File: src/rtl/laa_matmul_responder.sv
// rtl/laa_matmul_responder.sv - LAA bus responder: 32-entry register file with a sequential 2x2 matrix multiply
// Register 31 is a read-only STATUS word that the core polls for multiply completion.
module laa_matmul_responder #(
  parameter int DATA_W = 32
) (
  input  logic              clk,
  input  logic              rst,
  input  logic [1:0]        opcode,
  input  logic [4:0]        addr,
  input  logic [DATA_W-1:0] data_in,
  output logic [DATA_W-1:0] data_out,
  output logic              busy
);

  localparam logic [1:0] OP_NONE  = 2'd0;
  localparam logic [1:0] OP_READ  = 2'd1;
  localparam logic [1:0] OP_WRITE = 2'd2;
  localparam logic [1:0] OP_MUL   = 2'd3;
  localparam logic [4:0] STATUS_ADDR = 5'd31;

  typedef enum logic {S_IDLE, S_CALC} state_t;

  state_t            state_q, state_d;
  logic [DATA_W-1:0] regs_q [32];
  logic [DATA_W-1:0] regs_d [32];
  logic [2:0]        cnt_q, cnt_d;
  logic [DATA_W-1:0] acc_q, acc_d;
  logic [1:0]        prev_op_q, prev_op_d;

  logic              start;
  logic              last_mac;
  logic [4:0]        a_idx, b_idx, c_idx;
  logic [DATA_W-1:0] prod;

  // A start needs a rising MULTIPLY edge so a held opcode runs only once.
  always_comb begin
    start    = (opcode == OP_MUL) && (prev_op_q != OP_MUL) && (state_q == S_IDLE);
    last_mac = (state_q == S_CALC) && (cnt_q == 3'd7);
    // cnt = {i, j, k}: A[i][k] at 2i+k, B[k][j] at 4+2k+j, C[i][j] at 8+2i+j
    a_idx    = {3'b000, cnt_q[2], cnt_q[0]};
    b_idx    = {3'b001, cnt_q[0], cnt_q[1]};
    c_idx    = {3'b010, cnt_q[2], cnt_q[1]};
    prod     = regs_q[a_idx] * regs_q[b_idx];
  end

  always_ff @(posedge clk) begin
    if (rst) begin
      state_q   <= S_IDLE;
      cnt_q     <= '0;
      acc_q     <= '0;
      prev_op_q <= OP_NONE;
      for (int r = 0; r < 32; r++) begin
        regs_q[r] <= '0;
      end
    end else begin
      state_q   <= state_d;
      cnt_q     <= cnt_d;
      acc_q     <= acc_d;
      prev_op_q <= prev_op_d;
      for (int r = 0; r < 32; r++) begin
        regs_q[r] <= regs_d[r];
      end
    end
  end

  always_comb begin
    state_d = state_q;
    case (state_q)
      S_IDLE:  if (start) state_d = S_CALC;
      S_CALC:  if (last_mac) state_d = S_IDLE;
      default: state_d = S_IDLE;
    endcase
  end

  always_comb begin
    regs_d    = regs_q;
    cnt_d     = cnt_q;
    acc_d     = acc_q;
    prev_op_d = opcode;
    if (state_q == S_IDLE) begin
      if (opcode == OP_WRITE && addr != STATUS_ADDR) begin
        regs_d[addr] = data_in;
      end
      if (start) begin
        cnt_d               = '0;
        acc_d               = '0;
        regs_d[STATUS_ADDR] = '0;
      end
    end else begin
      cnt_d = cnt_q + 3'd1;
      if (cnt_q[0] == 1'b0) begin
        acc_d = prod;
      end else begin
        regs_d[c_idx] = acc_q + prod;
      end
      if (last_mac) begin
        regs_d[STATUS_ADDR] = {{(DATA_W-1){1'b0}}, 1'b1};
      end
    end
  end

  always_comb begin
    busy     = (state_q == S_CALC);
    data_out = (opcode == OP_READ) ? regs_q[addr] : '0;
  end

endmodule

File: config.mk
export PLATFORM = asap7
export DESIGN_NAME = laa_matmul_responder
export DESIGN_NICKNAME = d
export VERILOG_FILES = /design/src/rtl/laa_matmul_responder.sv
export SDC_FILE = /design/constraint.sdc
export NUM_CORES = 2
export LEC_CHECK = 0
export ABC_AREA = 1
export ABC_CLOCK_PERIOD_IN_PS = 1610
export BUFFER_PORTS_ARGS = -buffer_cell BUFx2_ASAP7_75t_R
export CORE_MARGIN = 2
export CORE_UTILIZATION = 48
export CORNER = TC
export DETAILED_ROUTE_END_ITERATION = 8
export GPL_ROUTABILITY_DRIVEN = 0
export PLACE_DENSITY = 0.74
export SETUP_SLACK_MARGIN = 5.0
export SYNTH_ARGS = -nofsm -noshare
export SYNTH_HDL_FRONTEND = slang
export SYNTH_SLANG_ARGS = --single-unit
File: constraint.sdc
# times in ps, capacitances in fF
create_clock -name clk -period 1610 [get_ports clk]
set_input_delay 161 -clock clk [delete_from_list [all_inputs] [get_ports clk]]
set_output_delay 161 -clock clk [all_outputs]
set_load 5 [all_outputs]
File: asap7_excerpts/config.mk
# Some lines of asap7/config.mk
# The design's config.mk overrides what is set with ?=.
export DONT_USE_CELLS          = *x1p*_ASAP7* *xp*_ASAP7*
export DONT_USE_CELLS          += SDF* ICG*
export MIN_ROUTING_LAYER       ?= M2
export MIN_CLK_ROUTING_LAYER   ?= M4
export MAX_ROUTING_LAYER       ?= M7
File: asap7_excerpts/tech.lef
# Some lines of asap7/lef/asap7_tech_1x_201209.lef
LAYER M2
  TYPE ROUTING ;
  DIRECTION HORIZONTAL ;
  WIDTH 0.018 ;
  PITCH 0.045 0.036 ;
END M2
LAYER M3
  TYPE ROUTING ;
  DIRECTION VERTICAL ;
  PITCH 0.036 ;
  WIDTH 0.018 ;
END M3
LAYER M4
  TYPE ROUTING ;
  DIRECTION HORIZONTAL ;
  PITCH 0.048 ;
  WIDTH 0.024 ;
END M4
LAYER M5
  TYPE ROUTING ;
  DIRECTION VERTICAL ;
  PITCH 0.048 ;
  WIDTH 0.024 ;
END M5
LAYER M6
  TYPE ROUTING ;
  DIRECTION HORIZONTAL ;
  PITCH 0.064 ;
  WIDTH 0.032 ;
END M6
LAYER M7
  TYPE ROUTING ;
  DIRECTION VERTICAL ;
  PITCH 0.064 ;
  WIDTH 0.032 ;
  TYPE ROUTING ;
  DIRECTION VERTICAL ;
END M7
# Some lines of asap7/lef/asap7sc7p5t_28_R_1x_220121a.lef
SITE asap7sc7p5t
  CLASS CORE ;
  SIZE 0.054 BY 0.270 ;
END asap7sc7p5t
File: asap7_excerpts/setRC.tcl
# Some lines of asap7/setRC.tcl
# kohm/um and fF/um, for estimates until the routed wires are extracted.
set_layer_rc -layer M2 -resistance 4.62311E-02 -capacitance 1.84542E-01
set_layer_rc -layer M3 -resistance 3.63251E-02 -capacitance 1.53955E-01
set_layer_rc -layer M4 -resistance 2.03083E-02 -capacitance 1.89434E-01
set_layer_rc -layer M5 -resistance 1.93005E-02 -capacitance 1.71593E-01
set_layer_rc -layer M6 -resistance 1.18619E-02 -capacitance 1.76146E-01
set_layer_rc -layer M7 -resistance 1.25311E-02 -capacitance 1.47030E-01
set_wire_rc -signal -resistance 3.23151E-02 -capacitance 1.73323E-01
set_wire_rc -clock -resistance 5.13971E-02 -capacitance 1.44549E-01
File: asap7_excerpts/cells.lib
/* Excerpt of the cell library that the flow read, with its values unchanged. Cells: for some kinds
   of gate, the type with the most total area after synthesis. It also covers part of the worst
   setup path after synthesis. Delay tables are given for some arcs of that path, cut to the rows
   and columns near its slews and loads. Of an arc's conditions, only those that set its delay on
   the path are kept. All files have the units and conditions of the first. Other cells, attributes
   and tables are omitted. */
/* asap7/lib/NLDM/asap7sc7p5t_INVBUF_RVT_TT_nldm_220122.lib.gz */
library (asap7sc7p5t_INVBUF_RVT_TT_nldm_211120) {
  delay_model : table_lookup;
  capacitive_load_unit (1,ff);
  leakage_power_unit : "1pW";
  time_unit : "1ps";
  voltage_unit : "1V";
  nom_temperature : 25;
  nom_voltage : 0.7;
  operating_conditions (PVT_0P7V_25C) {
    process : 1;
    temperature : 25;
    voltage : 0.7;
  }
  lu_table_template (delay_template_7x7_x1) {
    variable_1 : input_net_transition;
    variable_2 : total_output_net_capacitance;
  }
  cell (BUFx2_ASAP7_75t_R) {
    area : 0.0729;
    pin (Y) {
      direction : output;
      function : "A";
      max_capacitance : 92.16;
      timing () {
        related_pin : "A";
        timing_sense : positive_unate;
        timing_type : combinational;
        cell_fall (delay_template_7x7_x1) {
          index_1 ("10, 20, 40, 80");
          index_2 ("2.88, 5.76, 11.52");
          values ( \
            "23.2247, 28.4881, 38.1668", \
            "26.8191, 32.0155, 41.7962", \
            "33.4216, 38.7057, 48.4234", \
            "42.5447, 48.1008, 57.9234" \
          );
        }
      }
    }
    pin (A) {
      direction : input;
      capacitance : 0.534279;
    }
  }
  cell (INVx1_ASAP7_75t_R) {
    area : 0.04374;
    pin (Y) {
      direction : output;
      function : "!A";
      max_capacitance : 46.08;
      timing () {
        related_pin : "A";
        timing_sense : negative_unate;
        timing_type : combinational;
        cell_fall (delay_template_7x7_x1) {
          index_1 ("20, 40, 80");
          index_2 ("0.72, 1.44");
          values ( \
            "10.1061, 13.3743", \
            "13.269, 17.8226", \
            "17.3575, 23.7179" \
          );
        }
      }
    }
    pin (A) {
      direction : input;
      capacitance : 0.619928;
    }
  }
}
/* asap7/lib/NLDM/asap7sc7p5t_OA_RVT_TT_nldm_211120.lib.gz */
library (asap7sc7p5t_OA_RVT_TT_nldm_211120) {
  cell (OA211x2_ASAP7_75t_R) {
    area : 0.11664;
    leakage_power () {
      value : 158.446;
    }
    pin (Y) {
      direction : output;
      function : "(A1 * B * C) + (A2 * B * C)";
      max_capacitance : 92.16;
    }
    pin (A1) {
      direction : input;
      capacitance : 0.488092;
    }
    pin (A2) {
      direction : input;
      capacitance : 0.516908;
    }
    pin (B) {
      direction : input;
      capacitance : 0.393812;
    }
    pin (C) {
      direction : input;
      capacitance : 0.404454;
    }
  }
}
/* asap7/lib/NLDM/asap7sc7p5t_SEQ_RVT_TT_nldm_220123.lib */
library (asap7sc7p5t_SEQ_RVT_TT_nldm_220123) {
  cell (DFFHQNx1_ASAP7_75t_R) {
    area : 0.2916;
    leakage_power () {
      value : 229.737;
    }
    pin (QN) {
      direction : output;
      function : "IQN";
      max_capacitance : 46.08;
    }
    pin (CLK) {
      direction : input;
      capacitance : 0.474736;
    }
    pin (D) {
      direction : input;
      capacitance : 0.558822;
    }
    ff (IQN,IQNN) {
      clocked_on : "CLK";
      next_state : "!D";
    }
  }
}
/* asap7/lib/NLDM/asap7sc7p5t_SIMPLE_RVT_TT_nldm_211120.lib.gz */
library (asap7sc7p5t_SIMPLE_RVT_TT_nldm_211120) {
  lu_table_template (delay_template_7x7_x1) {
    variable_1 : input_net_transition;
    variable_2 : total_output_net_capacitance;
  }
  cell (FAx1_ASAP7_75t_R) {
    area : 0.20412;
    leakage_power () {
      value : 212.189;
    }
    pin (CON) {
      direction : output;
      function : "(!A * !B) + (!A * !CI) + (!B * !CI)";
      max_capacitance : 46.08;
    }
    pin (SN) {
      direction : output;
      function : "(A * B * !CI) + (A * !B * CI) + (!A * B * CI) + (!A * !B * !CI)";
      max_capacitance : 46.08;
    }
    pin (A) {
      direction : input;
      capacitance : 1.82696;
    }
    pin (B) {
      direction : input;
      capacitance : 1.99671;
    }
    pin (CI) {
      direction : input;
      capacitance : 1.49446;
    }
  }
  cell (NAND2x1_ASAP7_75t_R) {
    area : 0.08748;
    leakage_power () {
      value : 91.2355;
    }
    pin (Y) {
      direction : output;
      function : "(!A) + (!B)";
      max_capacitance : 46.08;
    }
    pin (A) {
      direction : input;
      capacitance : 0.990183;
    }
    pin (B) {
      direction : input;
      capacitance : 0.990331;
    }
  }
  cell (NOR2x1_ASAP7_75t_R) {
    area : 0.08748;
    pin (Y) {
      direction : output;
      function : "(!A * !B)";
      max_capacitance : 46.08;
      timing () {
        related_pin : "A";
        timing_sense : negative_unate;
        timing_type : combinational;
        cell_fall (delay_template_7x7_x1) {
          index_1 ("10, 20, 40");
          index_2 ("0.72, 1.44, 2.88, 5.76");
          values ( \
            "10.4794, 12.9493, 17.715, 27.2421", \
            "13.661, 16.4268, 21.2972, 30.6636", \
            "18.1092, 21.9899, 28.065, 37.7846" \
          );
        }
      }
    }
    pin (A) {
      direction : input;
      capacitance : 1.00136;
    }
    pin (B) {
      direction : input;
      capacitance : 1.01718;
    }
  }
  cell (XOR2x2_ASAP7_75t_R) {
    area : 0.16038;
    pin (Y) {
      direction : output;
      function : "(A * !B) + (!A * B)";
      max_capacitance : 92.16;
      timing () {
        related_pin : "A";
        timing_sense : negative_unate;
        timing_type : combinational;
        when : "B";
        cell_fall (delay_template_7x7_x1) {
          index_1 ("10, 20");
          index_2 ("1.44, 2.88");
          values ( \
            "27.7236, 30.7287", \
            "30.4971, 33.4898" \
          );
        }
      }
    }
    pin (A) {
      direction : input;
      capacitance : 0.920837;
    }
    pin (B) {
      direction : input;
      capacitance : 0.972031;
    }
  }
}
# ---- The excerpt's cells in the synthesized netlist
# lib_cell n total_area_um2
set synth_cell_usage {}
lappend synth_cell_usage {DFFHQNx1 1062 309.679}
lappend synth_cell_usage {OA211x2 920 107.309}
lappend synth_cell_usage {NAND2x1 1192 104.276}
lappend synth_cell_usage {FAx1 404 82.464}
lappend synth_cell_usage {INVx1 1588 69.459}
lappend synth_cell_usage {BUFx2 672 48.989}
lappend synth_cell_usage {XOR2x2 205 32.878}
lappend synth_cell_usage {NOR2x1 201 17.583}
lappend synth_cell_usage {{types not in the excerpt (34)} 2284 258.008}
lappend synth_cell_usage {{all cells} 8528 1030.646}

# ---- Slew, load and delay along the worst setup path after synthesis
# No wires, ideal clock.
dict set report synth_path_start {
  path_type {register to register}
  launch_clock_arrival_ps 0.0
}
# lib_cell pins edges input_slew_ps fanout output_load_fF cell_delay_ps
set synth_path_arcs {}
lappend synth_path_arcs {DFFHQNx1 {CLK -> QN} {rise -> fall} 0.0 3 3.92 61.7}
lappend synth_path_arcs {BUFx6f {A -> Y} {fall -> fall} 41.5 10 10.66 33.3}
lappend synth_path_arcs {BUFx2 {A -> Y} {fall -> fall} 17.7 10 6.43 32.3}
lappend synth_path_arcs {BUFx2 {A -> Y} {fall -> fall} 25.9 10 5.63 33.8}
lappend synth_path_arcs {BUFx2 {A -> Y} {fall -> fall} 23.5 10 5.61 32.9}
lappend synth_path_arcs {OA21x2 {B -> Y} {fall -> fall} 23.3 1 0.57 21.5}
lappend synth_path_arcs {OA21x2 {B -> Y} {fall -> fall} 8.6 1 0.48 16.2}
lappend synth_path_arcs {AO221x1 {C -> Y} {fall -> fall} 8.3 4 3.06 40.3}
lappend synth_path_arcs {BUFx2 {A -> Y} {fall -> fall} 27.4 10 5.26 33.6}
lappend synth_path_arcs {BUFx2 {A -> Y} {fall -> fall} 22.3 10 9.90 39.8}
lappend synth_path_arcs {NAND2x1 {B -> Y} {fall -> rise} 37.3 1 1.82 23.6}
lappend synth_path_arcs {FAx1 {A -> SN} {rise -> fall} 26.4 1 2.00 68.0}
lappend synth_path_arcs {{[22 not listed]} - - - - - -}
lappend synth_path_arcs {XOR2x2 {B -> Y} {fall -> rise} 37.4 1 0.84 41.3}
lappend synth_path_arcs {XOR2x2 {A -> Y} {rise -> fall} 10.7 1 0.92 26.8}
lappend synth_path_arcs {XOR2x2 {A -> Y} {fall -> rise} 10.2 1 0.97 32.6}
lappend synth_path_arcs {XOR2x2 {B -> Y} {rise -> fall} 10.7 1 0.96 26.9}
lappend synth_path_arcs {XOR2x2 {B -> Y} {fall -> rise} 10.3 2 1.45 34.4}
lappend synth_path_arcs {NOR2x1 {A -> Y} {rise -> fall} 12.7 3 2.24 16.6}
lappend synth_path_arcs {OR3x1 {B -> Y} {fall -> fall} 21.0 1 0.99 32.5}
lappend synth_path_arcs {NAND2x1 {B -> Y} {fall -> rise} 13.8 2 1.80 16.0}
lappend synth_path_arcs {INVx1 {A -> Y} {rise -> fall} 23.5 1 1.13 12.7}
lappend synth_path_arcs {AOI21x1 {B -> Y} {fall -> rise} 13.5 4 3.81 25.1}
lappend synth_path_arcs {OAI21x1 {A2 -> Y} {rise -> fall} 39.8 1 0.96 15.0}
lappend synth_path_arcs {AOI21x1 {A2 -> Y} {fall -> rise} 17.9 1 0.56 12.9}
dict set report synth_path_end {
  t_arrival_ps 1372.4
  required_ps 1589.4
  setup_slack_ps 216.9
}

==> run summary <==
- 0.00166 W — total power draw
- 41.3 mm — first-pass GRT wire length
- 8520 — number of nets in the final layout
- 171 — floorplan row count
- 0 ps — sum of negative setup slack
- 16.0 ps — worst clock skew
- 67500 — number of global-route vias before repair
- adder cells — category of cells accounting for the largest share of critical-path delay
- AO221x1 — Critical Path Slowest Stage Cell
- DFFHQNx1 — largest area contributor in the synthesized netlist
- 1588 x INVx1, 1192 x NAND2x1, 1062 x DFFHQNx1, 920 x OA211x2, 672 x BUFx2 — top cells by count, synth
- 2623 — DR iter-0 viols
- BUFx16f — buffer type at the clock tree root
- 22 ps — clock slew at reported path FFs
- 57 — Num CTS Buffers
- 45.2% — clock share of power
- 63.1 ps — final worst-path setup slack
- flip-flop — kind of launch point of the worst setup path
- 0 — final setup violation count
- 224 — pin count of the biggest net entering global routing
- 0% — Post-synth ARST share
- 50.3 um — Chip Width
- 23.7% — switching share of power
- 1630 ps — arrival time at the worst endpoint
- 1.25% — Area growth syn-to-layout
- 7 — WP buf/inv
- 0 — Antenna Violating Nets Remaining
- 38 — largest driver fanout on the critical path
- 2530 um2 — DIE AREA
- 1693 ps — worst path required time
- 1.26 mV — worst vdd rail ir drop
- 1 — count of synthesis-stage warnings from yosys
- built — CTS tree
- 105 ps — largest stage delay on the critical path
- 0 — Post-route DRC
- 30.0% — sequential fraction of the synthesis area
- 76300 — total vias in the final route
- flip-flop — critical path capture point type
- 18.9 mm — hpwl dp
- 646 MHz — maximum operating frequency
- 42 — number of distinct library cells after synthesis
- 30.0% — Synth top area share
- 8528 — number of cells produced by synthesis
- flip-flop to flip-flop — Hold/Removal Path Class
- no — unrepaired setup endpoints after global routing
- 6.8% — Combinational Power Share
- 60.7 ps — post-placement setup slack
- 0.121 um2 — Avg Synthesized Cell Area
- 28.7 mm — Final Routed Wirelength
- 1590 nW/um2 — areal power density over the cells
- 27.7% — ratio of cells with drive above 1 in the final layout
- finished clean — outcome
- 2 — number of H-tree levels
- 0 — buffer count from post-CTS setup fixing
- 2140 um2 — CORE AREA
- 0 — number of pins with negative max-slew slack in the final report
- 0 — reported max-cap violation count
- 3 — number of buffers on the longest clock path
- 5 — Pre-Repair DR Iteration Count
- 0 — Fin. Hold Viols
- 74 — I/O pin cnt
- 0.00127 W — cell-internal power
- 104 ps — worst-skew pair later-pin latency
- DFFHQNx1 — leading register cell type out of synthesis
- 3.36 um — routed wire length per instance
- 48.2% — Initial Utilization
- 10200 — Filler cells
- DFFHQNx1 30%, OA211x2 10%, NAND2x1 10%, FAx1 8.0%, INVx1 6.7% — leading cell types by total area after synthesis
- 50.3 um — vertical extent of the die
- 96.1% — share of the clock period used by the worst path after layout
- 1547 ps — Tmin final
- 0 — total gr overflow
- 310 ps — pin slew with the least headroom to its limit
- 1062 — count of state elements after synthesis
- 1062 — CTS Sinks
- 13.1% — global-route usage over all layers
- flip-flop to flip-flop — worst setup path class
- 0.000394 W — net switching power
- 1030 um2 — area of the mapped netlist
- 0 — post-CTS resize count
- 48.1% — sequential cell fraction of total power
- INVx1 — count leader, synth
- 73 — number of buffer cells added on primary ports
- 0 — hold-fix buffer count after cts
- 3.04% — tightest slew margin relative to the limit
- 0 — number of antenna cells inserted
- 8.93 — post-detailed-route via-to-cell ratio
- 8973 — nets in the synthesized netlist
- 1060 nW — leakage power
- FAx1 — critical path's most frequent cell
[cells by family after synthesis]
logic type	after synthesis	synth area share [%]
fa+ha+maj	408	8.05
xor+xnor	224	3.49
flops	1062	30.0
buf+inv	2292	11.8
simple gates	2058	17.9
compound gates	2484	28.7
[power by group through the flow]
| stage | Clock [W] | Combinational (W) | Sequential, W |
|---|---|---|---|
| CTS | 0.000746 | 0.000109 | 0.000801 |
| floorplan | 0 | 0.0000884 | 0.000827 |
| global route | 0.000769 | 0.000114 | 0.000797 |
| detailed placement | 0 | 0.000109 | 0.000827 |
| finish | 0.000751 | 0.000112 | 0.000799 |
| global placement | 0 | 0.000108 | 0.000827 |
[cell type report]
cell class                 instances  area [um2]  area share, %
clock buffer                      90        31.9           3.05
inverter                        1598        70.3           6.74
multi-input combinational       5174         599           57.4
timing repair buffer             182        16.6           1.59
tap                              428        12.5           1.20
sequential                      1062         310           29.7
clock inverter                    16        3.08          0.295
[placed cells by master (no fill, tap or decap), types with 182 or more instances in the layout]
cell	instances
AO22x1	230
DFFHQNx1	1060
NOR2x1	200
OA21x2	294
AND2x2	458
FAx1	404
XOR2x2	205
NAND2x1	1192
INVx1	1583
AO221x1	215
OA211x2	920
OAI22x1	182
AO21x1	281
[metal layers]
metal  vias to the layer above  wire length [um]  track usage [%]
M7                           -                29           0.0520
M6                          26                47            0.170
M5                          32               972             2.68
M4                         606              5030             5.22
M3                        6983             13900             27.0
M2                       42500              8740             28.6
M1                       26200                 -                -
[sequential cells by signal, summed over array words and instances, names as in the netlist]
register	cells
busy	1
prev_op_q	2
regs_q	1024
cnt_q	3
acc_q	32
[tightest hold or removal path: cells and delay by family (launching register included)]
family                 cells  cell delay (ps)
buffers and inverters      1               10
flip-flops                 1               49
AND/OR/NAND/NOR            1               16
[through the flow]
stage	instance area, um2	util (%)	hold WS (ps)	std cells
4_1_cts	1040	48.8	60.4	8549
2_1_floorplan	1030	-	57.8	8528
6_report	1040	48.8	60.5	8550
3_5_place_dp	1010	47.2	60.1	8443
3_3_place_gp	1010	47.2	60.0	8443
5_1_grt	1040	48.8	61.7	8550
[worst paths after layout]
| path | from | endpoint | slack (ps) | depth (start not counted) |
|---|---|---|---|---|
| worst min register to register | regs_q[16]$_SDFFE_PP0P_ | regs_q[16]$_SDFFE_PP0P_ | 60 | 2 |
| worst max-delay path | cnt_q[1]$_SDFFE_PP0P_ | regs_q[735]$_SDFFE_PP0P_ | 63 | 37 |
| worst max register to register | cnt_q[1]$_SDFFE_PP0P_ | regs_q[735]$_SDFFE_PP0P_ | 63 | 37 |
| worst min-delay path | regs_q[16]$_SDFFE_PP0P_ | regs_q[16]$_SDFFE_PP0P_ | 60 | 2 |
Note: power is estimated with default switching activity, not from simulation.
